File: src/rtl/uart_pkg.sv
// rtl/uart_pkg.sv - shared types and constants for the UART byte receiver
package uart_pkg;

    typedef enum logic [2:0] {
        IDLE   = 3'd0,
        START  = 3'd1,
        DATA   = 3'd2,
        PARITY = 3'd3,
        STOP   = 3'd4,
        BREAK  = 3'd5
    } rx_state_t;

    localparam int CLKS_PER_BIT_DEF = 10417;

    // Width that holds 0..n-1, never narrower than one bit.
    function automatic int cnt_width(input int n);
        return (n < 2) ? 1 : $clog2(n);
    endfunction

endpackage

File: src/rtl/sync_2ff.sv
// rtl/sync_2ff.sv - two-flop synchronizer with a parameterised reset value
module sync_2ff #(
    parameter logic RESET_VAL = 1'b1
) (
    input  logic clk,
    input  logic clr,
    input  logic d_i,
    output logic q_o
);

    logic meta_q;
    logic sync_q;

    always_ff @(posedge clk) begin
        if (clr) begin
            meta_q <= RESET_VAL;
            sync_q <= RESET_VAL;
        end else begin
            meta_q <= d_i;
            sync_q <= meta_q;
        end
    end

    assign q_o = sync_q;

endmodule

File: src/rtl/uart_rx_byte.sv
// rtl/uart_rx_byte.sv - mid-bit sampling 8N1 UART receiver (even parity with UART_RX_PARITY_EN)
module uart_rx_byte
    import uart_pkg::*;
#(
    parameter int CLKS_PER_BIT = CLKS_PER_BIT_DEF,
    parameter int DATA_BITS    = 8
) (
    input  logic                 clk,
    input  logic                 clr,
    input  logic                 rx,
    output logic [DATA_BITS-1:0] data_out,
    output logic                 valid,
    output logic                 frame_err,
    output logic                 busy,
    output logic                 parity_err
);

    localparam int CNT_W = cnt_width(CLKS_PER_BIT);
    localparam int IDX_W = cnt_width(DATA_BITS);
    localparam logic [CNT_W-1:0] HALF_CNT = CNT_W'(CLKS_PER_BIT / 2 - 1);
    localparam logic [CNT_W-1:0] FULL_CNT = CNT_W'(CLKS_PER_BIT - 1);
    localparam logic [IDX_W-1:0] LAST_IDX = IDX_W'(DATA_BITS - 1);

    logic                 rx_s;
    rx_state_t            state_q;
    logic [CNT_W-1:0]     cnt_q;
    logic [IDX_W-1:0]     bit_idx_q;
    logic [DATA_BITS-1:0] shreg_q;
    logic [DATA_BITS-1:0] data_q;
    logic                 valid_q;
    logic                 frame_err_q;
`ifdef UART_RX_PARITY_EN
    logic                 par_bad_q;
    logic                 parity_err_q;
`endif

    sync_2ff #(.RESET_VAL(1'b1)) u_sync (
        .clk (clk),
        .clr (clr),
        .d_i (rx),
        .q_o (rx_s)
    );

    always_ff @(posedge clk) begin
        if (clr) begin
            state_q     <= IDLE;
            cnt_q       <= '0;
            bit_idx_q   <= '0;
            shreg_q     <= '0;
            data_q      <= '0;
            valid_q     <= 1'b0;
            frame_err_q <= 1'b0;
`ifdef UART_RX_PARITY_EN
            par_bad_q    <= 1'b0;
            parity_err_q <= 1'b0;
`endif
        end else begin
            valid_q     <= 1'b0;
            frame_err_q <= 1'b0;
`ifdef UART_RX_PARITY_EN
            parity_err_q <= 1'b0;
`endif
            case (state_q)
                IDLE: begin
                    if (!rx_s) begin
                        state_q <= START;
                        cnt_q   <= '0;
                    end
                end
                START: begin
                    if (cnt_q == HALF_CNT) begin
                        cnt_q <= '0;
                        if (!rx_s) begin
                            state_q   <= DATA;
                            bit_idx_q <= '0;
                        end else begin
                            state_q <= IDLE;
                        end
                    end else begin
                        cnt_q <= cnt_q + 1'b1;
                    end
                end
                DATA: begin
                    if (cnt_q == FULL_CNT) begin
                        cnt_q              <= '0;
                        shreg_q[bit_idx_q] <= rx_s;
                        if (bit_idx_q == LAST_IDX) begin
`ifdef UART_RX_PARITY_EN
                            state_q <= PARITY;
`else
                            state_q <= STOP;
`endif
                        end else begin
                            bit_idx_q <= bit_idx_q + 1'b1;
                        end
                    end else begin
                        cnt_q <= cnt_q + 1'b1;
                    end
                end
`ifdef UART_RX_PARITY_EN
                PARITY: begin
                    if (cnt_q == FULL_CNT) begin
                        cnt_q     <= '0;
                        par_bad_q <= rx_s ^ (^shreg_q);
                        state_q   <= STOP;
                    end else begin
                        cnt_q <= cnt_q + 1'b1;
                    end
                end
`endif
                STOP: begin
                    if (cnt_q == FULL_CNT) begin
                        cnt_q <= '0;
                        if (rx_s) begin
                            state_q <= IDLE;
`ifdef UART_RX_PARITY_EN
                            if (par_bad_q) begin
                                parity_err_q <= 1'b1;
                            end else begin
                                data_q  <= shreg_q;
                                valid_q <= 1'b1;
                            end
`else
                            data_q  <= shreg_q;
                            valid_q <= 1'b1;
`endif
                        end else begin
                            // A low stop bit means a break or misframe; wait for idle.
                            state_q     <= BREAK;
                            frame_err_q <= 1'b1;
                        end
                    end else begin
                        cnt_q <= cnt_q + 1'b1;
                    end
                end
                BREAK: begin
                    if (rx_s) begin
                        state_q <= IDLE;
                        cnt_q   <= '0;
                    end
                end
                default: begin
                    state_q <= IDLE;
                    cnt_q   <= '0;
                end
            endcase
        end
    end

    assign data_out  = data_q;
    assign valid     = valid_q;
    assign frame_err = frame_err_q;
    assign busy      = (state_q != IDLE);
`ifdef UART_RX_PARITY_EN
    assign parity_err = parity_err_q;
`else
    assign parity_err = 1'b0;
`endif

endmodule

File: config.mk
export PLATFORM = ihp-sg13g2
export DESIGN_NAME = uart_rx_byte
export DESIGN_NICKNAME = d
export VERILOG_FILES = /design/src/rtl/uart_pkg.sv /design/src/rtl/sync_2ff.sv /design/src/rtl/uart_rx_byte.sv
export SDC_FILE = /design/constraint.sdc
export NUM_CORES = 1
export LEC_CHECK = 0
export BUFFER_PORTS_ARGS = -buffer_cell sg13g2_buf_2
export CORE_MARGIN = 18
export CORE_UTILIZATION = 50
export DETAILED_ROUTE_END_ITERATION = 8
export GPL_TIMING_DRIVEN = 0
export PLACE_DENSITY_LB_ADDON = 0.15
export SYNTH_ARGS = -nofsm -noshare
export SYNTH_HDL_FRONTEND = slang
export SYNTH_SLANG_ARGS = --single-unit
File: constraint.sdc
create_clock -name clk -period 1.7 [get_ports clk]
set_clock_uncertainty 0.15 [all_clocks]
set_input_delay 0.17 -clock clk [delete_from_list [all_inputs] [get_ports clk]]
set_output_delay 0.17 -clock clk [all_outputs]
set_load 0.05 [all_outputs]
==> summary.txt, run 1 <==
Critical path
  – Worst Setup Path Type: reg2reg
  – Type of origin of the critical path: register
  – Worst Reg2Reg Path Length in Cells: 8
  – CP Capture Type: register
  – Slowest stage cell on the critical path: dfrbpq_1
  – Cells traversed along the worst timing path: or2_2 -> nor4_2 -> nand3_1 -> buf_4 -> buf_2 -> nor4_2 -> mux2_1 -> and2_1
  – Launching point of the worst reg2reg path: cnt_q[12]
  – Worst-case register-to-register setup slack: 0.08 ns
  – Critical path buffer and inverter count: 2
  – Data arrival time of the critical path: 1.58 ns
  – Top delay family on crit path: simple AND/OR/NAND/NOR gates
  – Worst-path fanout max: 8
  – Critical R2R Capture: shreg_q[4]
  – Largest stage delay on the critical path: 0.22 ns
  – Top cell by count, worst path: nor4_2
  – WP data required: between 1.5 and 2 ns

Clocking
  – Cell chosen for the clock root: buf_4
  – Level count of the clock H-tree: 3
  – Later-pin clock latency in the skew report: 0.22 ns
  – Clock tree from TritonCTS: done
  – Number of buffers created by CTS: 9
  – Sinks on Clock Net: 40
  – Clock tree buffer depth: 2
  – Clock input transition at the sequential cells of the worst setup and hold paths: 0.04 ns

Routing
  – Post-route DRC: 0
  – Metal2 routed wirelength after detailed routing: 3.164 mm
  – Mean number of vias per cell: 5.549
  – Total number of vias: 1748
  – Average wire length per cell after detail routing: 19.43 um
  – Metal4 wire length: 113 um
  – Wire length on Metal3: 2.837 mm
  – Routed Antenna Nets: 0
  – Total Routed Length: between 6 and 7 mm
  – Number of optimization iterations in the first detailed-route pass: 4
  – DRC marker count from the first detailed-route iteration: 78

Floorplan
  – DIE WIDTH: 125.6 um
  – Initial core utilization: 51.66%
  – Std cell rows: 23
  – I/O Pins: 15
  – Tap cell count: 0
  – Height of the chip: 125.6 um
  – Floorplan die area: 15760 um2
  – Placeable Area: 7762 um2

Power and ir drop
  – Total power per unit cell area: 414.4 nW/um2
  – Flop pwr share: 68.4%
  – Switching part of the total power: 18.21%
  – Fraction of power consumed by the clock network: 20.0%
  – Leakage: around 210 nW
  – Reported net switching power: about 350 uW
  – Pint: 1.591 mW
  – Combinational share of power: 11.6%
  – Worst VDD drop: around 0.0024 V

Synthesis
  – Most common flop cell mapped by yosys: dfrbpq_1
  – Number of distinct library cells after synthesis: 32
  – Share of synthesized area occupied by flip-flops and latches: about half
  – Synthesized area per cell: 16.71 um2
  – Gate count of the mapped netlist: 240
  – Mapped Area: 4010 um2
  – Number of synthesized register bits: 40
  – Count of yosys warnings during synthesis: 1

Cells and area
  – Final core utilization: 60.50%
  – Final cell count without fillers: 315
  – Layout cell share with drive strength beyond 1: 15.24%
  – Number of nets in the final layout: 320
  – Layout overhead on the synthesized area: 17.10%
  – Final instance area: 4696 um2
  – Inserted Diodes: 0

STA
  – Final number of setup-violating endpoints: 0
  – Tightest Pin Transition: 0.3353 ns
  – Headroom to the max-slew limit: 86.63%
  – Maximum clock frequency: 618.2 MHz
  – Post-route clock period utilization: 95.15%
  – Post-layout minimum cycle time: 1.618 ns
  – Pins over their fanout limit: 0
  – Slew Viols, Final: 0
  – Hold violation count in the final report: 0

Global route
  – Initial antenna violation count: 0
  – Overall global routing resource usage: 5.856%
  – Total global routing overflow: 0
  – Number of global-route vias before repair: 1754
  – Largest net degree at the start of global routing: 9
  – First-pass GRT wire length: 10.08 mm

Min path
  – Hold wc startpoint: clr
  – Instance count along the most critical hold path: 3
  – End point of the most critical hold path: shreg_q[0]
  – Worst min-delay path category: in2reg

Placed design
  – Number of cells after detailed placement: 299
  – Post-DP HPWL: 4.741 mm
  – Final estimated routing congestion in global placement: about 0.45
  – IO Port Bufs: 13
  – Instance area after placement: ~4500 um2

Outcome
  – Outcome: finished clean

Job
  – # Max-Cap Violations: 0
## metal layers
metal	vias to the layer above	track usage (%)	part of all wire [%]
Metal1	970	-	-
Metal2	748	14.32	52
Metal3	28	9.664	46
Metal4	2	0	1.8
Metal5	-	0	0.082
## state kept, by name (all words and copies together) (netlist names)
name and flops:
cnt_q 14, data_out 8, shreg_q 8, bit_idx_q 3, state_q 3, frame_err 1
u_sync.meta_q 1, u_sync.q_o 1, valid 1
## worst max path at each step
stage / endpoint / cells past startpoint / slack [ns] / from
finish: shreg_q[4] / 8 / 0.08 / cnt_q[12]
global route: shreg_q[5] / 8 / -0.0002 / cnt_q[12]
CTS: shreg_q[4] / 10 / 0.009 / cnt_q[7]
detailed placement: shreg_q[2] / 10 / -0.11 / cnt_q[7]
global placement: state_q[2] / 6 / 0.09 / cnt_q[8]
floorplan: shreg_q[2] / 7 / 0.25 / cnt_q[8]
## layout by cell type, fill, tap and decap left out, types with 3 or more instances in the layout
master,instances
nor2b_1,3
nor4_2,6
buf_1,13
a221oi_1,4
nand2_1,29
a21o_1,5
nor2_1,14
tiehi,40
nor4_1,4
mux2_1,8
nor3_1,9
o21ai_1,9
buf_2,16
or2_1,4
dfrbpq_1,38
buf_8,4
buf_4,11
and2_1,18
nand2b_1,6
nand3_1,13
inv_1,10
xnor2_1,10
a21oi_1,16
nand4_1,5
## final cells by class
cell class	instances	area, um2
Fill cell	436	3066
Sequential cell	40	1963
Multi-Input combinational cell	179	1871
Tie cell	41	297.6
Timing Repair Buffer	27	250.4
Clock buffer	9	130.6
Buffer	9	128.8
Inverter	10	54.43
## cell usage after synthesis, types with 5 or more instances
library cell / number / area [um2]
nand2b_1: 6 / 54.43
nand4_1: 5 / 54.43
o21ai_1: 9 / 81.65
inv_1: 10 / 54.43
xnor2_1: 10 / 145.2
a21oi_1: 18 / 163.3
a21o_1: 5 / 63.50
nor2_1: 16 / 116.1
nor3_1: 9 / 81.65
dfrbpq_1: 40 / 1960
nor4_2: 6 / 130.6
nand2_1: 29 / 210.5
mux2_1: 8 / 145.2
and2_1: 18 / 163.3
nand3_1: 13 / 117.9
## per-stage QoR
stage          power (mW)  hold slack [ns]  setup WS (ns)    TNS (ns)
6_report            1.946          0.05009        0.08239           0
5_1_grt             2.024          0.03562     -0.0001740  -0.0001740
4_1_cts             1.952          0.03292       0.008815           0
3_5_place_dp        1.560           0.1253        -0.1131     -0.5024
3_3_place_gp        1.553           0.1231        0.08675           0
2_1_floorplan       1.507           0.1165         0.2545           0
## repair_timing
item / CTS / global route
endpoints found under the setup margin: 5 / 25
gates cloned: 0 / 0
gates resized for setup: 2 / 7
hold buffers: 1 / 0
endpoints found under the hold margin: 1 / 0
setup buffers: 2 / 4
pin swaps: 2 / 6
## cells by family after synthesis
group	count (synthesis)	share of synthesized area, %
AND/OR/NAND/NOR	122	28.82
flip-flops	40	48.87
AO/OA/AOI/OAI	37	9.411
buffers and inverters	19	4.570
XOR/XNOR	12	4.344
multiplexers	8	3.620
other	2	0.3620
## worst reg2reg max path: stages (launching register included)
cell,delay (ns)
dfrbpq_1,0.22
or2_2,0.15
nor4_2,0.20
nand3_1,0.17
buf_4,0.12
buf_2,0.13
nor4_2,0.12
mux2_1,0.19
and2_1,0.07
## power groups by stage
| stage | Combinational (mW) | Clock (mW) | Sequential (mW) |
|---|---|---|---|
| after CTS | 0.218 | 0.404 | 1.33 |
| after floorplan | 0.169 | 0 | 1.34 |
| final | 0.226 | 0.388 | 1.33 |
| after global placement | 0.208 | 0 | 1.34 |
| after global routing | 0.249 | 0.439 | 1.34 |
| after detailed placement | 0.215 | 0 | 1.35 |
(Power assumes the default switching activity.)
==> run 2: changes to the inputs <==
--- a/config.mk
+++ b/config.mk
@@ -5,6 +5,7 @@
 export SDC_FILE = /design/constraint.sdc
 export NUM_CORES = 1
 export LEC_CHECK = 0
+export ABC_AREA = 1
 export BUFFER_PORTS_ARGS = -buffer_cell sg13g2_buf_2
 export CORE_MARGIN = 18
 export CORE_UTILIZATION = 50
==> summary.txt, run 2 <==
STA
  – Sum of negative setup slack: 0 ns
  – Headroom to the max-slew limit: between 80% and 90%
  – Maximum clock frequency: 676.0 MHz
  – Post-route clock period utilization: between 80% and 90%
  – Setup repair after global routing missed its margin: false
  – Slack of the critical path: 0.2208 ns
  – Minimum hold slack: 0.1235 ns
  – Tightest Pin Transition: 0.2722 ns
  – Post-layout minimum cycle time: 1.479 ns
  – Slew Viols, Final: 0
  – Final number of setup-violating endpoints: 0
  – Pins over their fanout limit: 0
  – Hold violation count in the final report: 0

Routing
  – Metal2 routed wirelength after detailed routing: around 3.2 mm
  – Mean number of vias per cell: approximately 5.4
  – Average wire length per cell after detail routing: 18.84 um
  – DRC marker count from the first detailed-route iteration: 54
  – Routed Antenna Nets: 0
  – Number of optimization iterations in the first detailed-route pass: 4
  – Post-route DRC: 0
  – Highest metal used: Metal4
  – Metal4 wire length: 224 um
  – Wire length on Metal3: between 2 and 3 mm
  – Total number of vias: roughly 1800
  – Total Routed Length: 6.349 mm

Floorplan
  – Initial core utilization: 53.05%
  – Floorplan die area: 15320 um2
  – Placeable Area: 7265 um2
  – Std cell rows: 22
  – DIE WIDTH: 123.8 um
  – Height of the chip: 123.8 um
  – I/O Pins: 15
  – Tap cell count: 0

Global route
  – Number of global-route vias before repair: 1828
  – Initial antenna violation count: 0
  – Largest net degree at the start of global routing: 9
  – First-pass GRT wire length: 10.32 mm
  – Total global routing overflow: 0
  – Overall global routing resource usage: approximately 6.0%

Job
  – # Max-Cap Violations: 0

Power and ir drop
  – Worst VDD drop: 0.004929 V
  – Leakage: 187.6 nW
  – Total power per unit cell area: 485.7 nW/um2

Critical path
  – Data arrival time of the critical path: 1.43 ns
  – Worst-path fanout max: 8
  – Worst Reg2Reg Path Length in Cells: 9
  – Cells traversed along the worst timing path: nor2_2 -> inv_1 -> nor4_2 -> nand2_2 -> nor3_2 -> buf_8 -> buf_2 -> o21ai_1 -> a21oi_2
  – WP data required: roughly 1.7 ns
  – Slowest stage cell on the critical path: dfrbpq_1
  – Largest stage delay on the critical path: 0.22 ns
  – Launching point of the worst reg2reg path: cnt_q[9]
  – Type of origin of the critical path: register
  – CP Capture Type: register
  – Worst Setup Path Type: reg2reg
  – Top delay family on crit path: simple AND/OR/NAND/NOR gates
  – Worst-case register-to-register setup slack: 0.22 ns
  – Critical R2R Capture: data_out[6]
  – Critical path buffer and inverter count: 3

Placed design
  – IO Port Bufs: 13
  – Number of cells after detailed placement: ~330
  – Final estimated routing congestion in global placement: 0.4506
  – Post-DP HPWL: ~5.0 mm
  – Placement-stage worst setup slack: 0.009673 ns

Clocking
  – Level count of the clock H-tree: 3
  – Sinks on Clock Net: 40
  – Number of buffers created by CTS: 9
  – Later-pin clock latency in the skew report: 0.22 ns
  – Cell chosen for the clock root: buf_4
  – Clock tree from TritonCTS: done
  – Clock input transition at the sequential cells of the worst setup and hold paths: approximately 0.040 ns
  – Clock tree buffer depth: 2

Synthesis
  – Count of yosys warnings during synthesis: 1
  – Most instantiated cells after synthesis: dfrbpq_1 (40), inv_1 (39), nor2_1 (35), nand2_1 (34), a21oi_1 (20)
  – Number of distinct library cells after synthesis: 27
  – Biggest area consumer among synthesized cells: dfrbpq_1
  – Most frequently used cell type in the post-synthesis netlist: dfrbpq_1
  – Gate count of the mapped netlist: 266
  – Mapped Area: slightly below 4000 um2
  – Most common flop cell mapped by yosys: dfrbpq_1
  – Area share of the largest cell type after synthesis: 50.85%
  – Top cells by area in the synthesized netlist: dfrbpq_1 (51%), nor2_1 (6.6%), nand2_1 (6.4%)
  – Synthesized area per cell: ~14 um2
  – Number of synthesized register bits: 40
  – Share of synthesized area occupied by flip-flops and latches: about half

Min path
  – Hold wc startpoint: u_sync.meta_q
  – End point of the most critical hold path: u_sync.q_o
  – Instance count along the most critical hold path: 1
  – Worst min-delay path category: reg2reg

Cells and area
  – Final cell count without fillers: 337
  – Most used cells in the layout excluding fill and tap cells: dfrbpq_1 (40), tiehi (40), inv_1 (39)
  – Number of nets in the final layout: 342
  – Layout cell share with drive strength beyond 1: roughly an eighth
  – Final core utilization: 61.64%
  – Number of fillers in the final layout: about 400
  – Largest register by flop count: cnt_q
  – Layout overhead on the synthesized area: 16.20%
  – Inserted Diodes: 0
  – Max reg flops: 14

Outcome
  – Outcome: finished clean
-- run 2: changes by cell type after synthesis, sizes merged, moves of 5 or more --
| cell | delta |
|---|---|
| a21oi | +5 |
| xnor2 | -9 |
| nor3 | +9 |
| nand2 | +6 |
| inv | +31 |
| and2 | -17 |
| nor2 | +24 |
| mux2 | -8 |
| or2 | -5 |
| nor4 | -5 |
| nand4 | +6 |
-- run 2: metal layers --
layer / global-route usage (%) / vias to the layer above
Metal5: 0 / -
Metal4: 0.2737 / 0
Metal2: 14.39 / 796
Metal1: - / 1006
Metal3: 9.968 / 30
-- run 2: how the worst max path moves through the flow --
stage,start,to,slack (ns),depth (start not counted)
2_1_floorplan,state_q[0],cnt_q[8],0.30,7
3_3_place_gp,cnt_q[5],data_out[6],0.24,7
3_5_place_dp,cnt_q[5],data_out[6],0.01,8
4_1_cts,cnt_q[5],data_out[6],0.12,8
5_1_grt,cnt_q[0],data_out[6],0.07,9
6_report,cnt_q[9],data_out[6],0.22,9
-- run 2: stage by stage --
| step | cell area (um2) | power, mW |
|---|---|---|
| finish | 4478 | 2.175 |
| global route | 4478 | 2.279 |
| CTS | 4476 | 2.185 |
| detailed placement | 4306 | 1.790 |
| global placement | 4255 | 1.775 |
| floorplan | 4137 | 1.685 |
-- run 2: report_power, final --
part / switching (mW) / internal, mW
Combinational: 0.292 / 0.130
Clock: 0.199 / 0.194
Sequential: 0.0301 / 1.33
Total: 0.521 / 1.65
-- run 2: cell type report --
| type | instances | area, um2 | share of cell area [%] |
|---|---|---|---|
| buffer | 6 | 67.13 | 1.499 |
| clock buffer | 9 | 130.6 | 2.917 |
| inverter | 41 | 226.8 | 5.065 |
| multi-input combinational | 177 | 1586 | 35.41 |
| sequential | 40 | 1960 | 43.76 |
| tie | 41 | 297.6 | 6.645 |
| timing repair buffer | 23 | 210.5 | 4.700 |
-- run 2: cells by family after synthesis --
kind of cell | Yosys count | synth area share [%]
simple gates | 138 | 31.17
buf+inv | 47 | 7.627
flops | 40 | 50.85
compound gates | 38 | 9.605
other cells | 2 | 0.3766
xor+xnor | 1 | 0.3766
-- run 2: what timing repair did --
action | in CTS | in global routing
hold buffers | 2 | 0
hold endpoints to repair | 3 | 0
pin swaps | 1 | 0
setup buffers | 1 | 0
endpoints found under the setup margin | 2 | 2
gates resized for setup | 0 | 1
cloned | 0 | 0
==> run 3: changes to the inputs <==
--- a/config.mk
+++ b/config.mk
@@ -6,7 +6,7 @@
 export NUM_CORES = 1
 export LEC_CHECK = 0
 export ABC_AREA = 1
-export BUFFER_PORTS_ARGS = -buffer_cell sg13g2_buf_2
+export BUFFER_PORTS_ARGS = -buffer_cell sg13g2_buf_4
 export CORE_MARGIN = 18
 export CORE_UTILIZATION = 50
 export DETAILED_ROUTE_END_ITERATION = 8
==> summary.txt, run 3 (synthesis gave the netlist of run 2 again) <==
Routing
  – Total Routed Length: between 6 and 7 mm
  – Highest metal used: Metal4
  – Number of optimization iterations in the first detailed-route pass: 4
  – Average wire length per cell after detail routing: 18.42 um
  – Post-route DRC: 0
  – DRC marker count from the first detailed-route iteration: 99
  – Metal2 routed wirelength after detailed routing: 3.161 mm
  – Routed Antenna Nets: 0
  – Total number of vias: 1807
  – Mean number of vias per cell: 5.362
  – Wire length on Metal3: 2.940 mm
  – Metal4 wire length: 104 um

Power and ir drop
  – Combinational share of power: just under 20%
  – Worst VDD drop: 0.004715 V
  – Pint: around 1.7 mW
  – Switching part of the total power: approximately a quarter
  – Reported net switching power: about 520 uW
  – Total power per unit cell area: ~480 nW/um2
  – Leakage: ~180 nW
  – Flop pwr share: between 60% and 70%
  – Fraction of power consumed by the clock network: 18.0%

STA
  – Slack of the critical path: 0.2208 ns
  – Hold violation count in the final report: 0
  – Final number of setup-violating endpoints: 0
  – Maximum clock frequency: 676.0 MHz
  – Setup repair after global routing missed its margin: false
  – Pins over their fanout limit: 0
  – Sum of negative setup slack: 0 ns
  – Post-route clock period utilization: 87.01%
  – Tightest Pin Transition: 0.2938 ns
  – Post-layout minimum cycle time: 1.479 ns
  – Headroom to the max-slew limit: 88.28%
  – Slew Viols, Final: 0

Placed design
  – IO Port Bufs: 13
  – Final estimated routing congestion in global placement: 0.4504
  – Number of cells after detailed placement: 325
  – Placement-stage worst setup slack: -0.001019 ns
  – Post-DP HPWL: just under 5 mm
  – Instance area after placement: 4376 um2

Clocking
  – Clock input transition at the sequential cells of the worst setup and hold paths: roughly 0.040 ns
  – Clock tree buffer depth: 2
  – Number of buffers created by CTS: 9
  – Later-pin clock latency in the skew report: 0.22 ns
  – Clock tree from TritonCTS: done
  – Cell chosen for the clock root: buf_4
  – Level count of the clock H-tree: 3
  – Sinks on Clock Net: 40

Floorplan
  – DIE WIDTH: between 100 and 150 um
  – Tap cell count: 0
  – Placeable Area: between 7000 and 8000 um2
  – Height of the chip: roughly 120 um
  – Initial core utilization: a little over half
  – Floorplan die area: 15320 um2
  – I/O Pins: 15
  – Std cell rows: 22

Critical path
  – Largest stage delay on the critical path: between 0.2 and 0.25 ns
  – WP data required: 1.65 ns
  – Data arrival time of the critical path: 1.43 ns
  – Critical path buffer and inverter count: 2
  – Top cell by count, worst path: nand2_2
  – CP Capture Type: register
  – Worst Setup Path Type: reg2reg
  – Cells traversed along the worst timing path: nand2_2 -> nor4_2 -> nand2_2 -> nor3_2 -> buf_8 -> buf_2 -> o21ai_1 -> a21oi_2
  – Slowest stage cell on the critical path: dfrbpq_1
  – Worst path depth: 8
  – Worst Reg2Reg Path Length in Cells: 8
  – Type of origin of the critical path: register
  – Worst-path fanout max: 8
  – Top delay family on crit path: simple AND/OR/NAND/NOR gates

Global route
  – Number of global-route vias before repair: 1771
  – First-pass GRT wire length: 10.19 mm
  – Overall global routing resource usage: ~5.9%
  – Initial antenna violation count: 0
  – Total global routing overflow: 0
  – Largest net degree at the start of global routing: 9

Cells and area
  – Max reg flops: 14
  – Largest register by flop count: cnt_q
  – Layout overhead on the synthesized area: 18.03%
  – Layout cell share with drive strength beyond 1: 12.17%
  – Final cell count without fillers: 337
  – Most used cells in the layout excluding fill and tap cells: dfrbpq_1 (40), tiehi (40), inv_1 (39)
  – Number of nets in the final layout: 342
  – Inserted Diodes: 0
  – Final core utilization: 62.61%
  – Final instance area: 4549 um2

Min path
  – Worst min-delay path category: reg2reg
  – Instance count along the most critical hold path: 1

Outcome
  – Outcome: finished clean

Job
  – # Max-Cap Violations: 0
-- run 3: routing by layer --
layer | vias up | track usage [%]
Metal4 | 0 | 0
Metal1 | 1002 | -
Metal5 | - | 0
Metal2 | 777 | 14.05
Metal3 | 28 | 9.922
-- run 3: repair_timing --
action	in CTS	in global routing
cloned	0	0
endpoints found under the hold margin	3	0
setup buffers	1	0
endpoints found under the setup margin	2	1
pin swaps	1	0
gates resized for setup	0	1
hold buffers	2	0
-- run 3: through the flow --
stage / power (mW) / hold WS (ns)
global placement: 1.786 / 0.1160
CTS: 2.185 / 0.1264
global route: 2.281 / 0.1354
finish: 2.181 / 0.1229
detailed placement: 1.792 / 0.1158
floorplan: 1.685 / 0.08144
-- run 3: layout make-up --
class | count | area (um2)
flip-flops and latches | 40 | 1960
repair buffers | 23 | 281.2
tie cells | 41 | 297.6
fillers | 407 | 2716
inverters | 41 | 226.8
multi-input cells | 177 | 1586
clock buffers | 9 | 130.6
plain buffers | 6 | 67.13
-- run 3: power by group through the flow --
stage | combinational (mW) | sequential, mW | clock (mW)
6_report | 0.428 | 1.36 | 0.392
5_1_grt | 0.480 | 1.36 | 0.437
4_1_cts | 0.421 | 1.36 | 0.404
3_5_place_dp | 0.416 | 1.38 | 0
3_3_place_gp | 0.412 | 1.37 | 0
2_1_floorplan | 0.318 | 1.37 | 0
-- run 3: final timing paths --
| path | startpoint | end | slack (ns) |
|---|---|---|---|
| worst min-delay path | u_sync.meta_q | u_sync.q_o | 0.12 |
| worst max register to register | cnt_q[5] | data_out[5] | 0.22 |
| worst max-delay path | cnt_q[5] | data_out[5] | 0.22 |
| worst min register to register | u_sync.meta_q | u_sync.q_o | 0.12 |
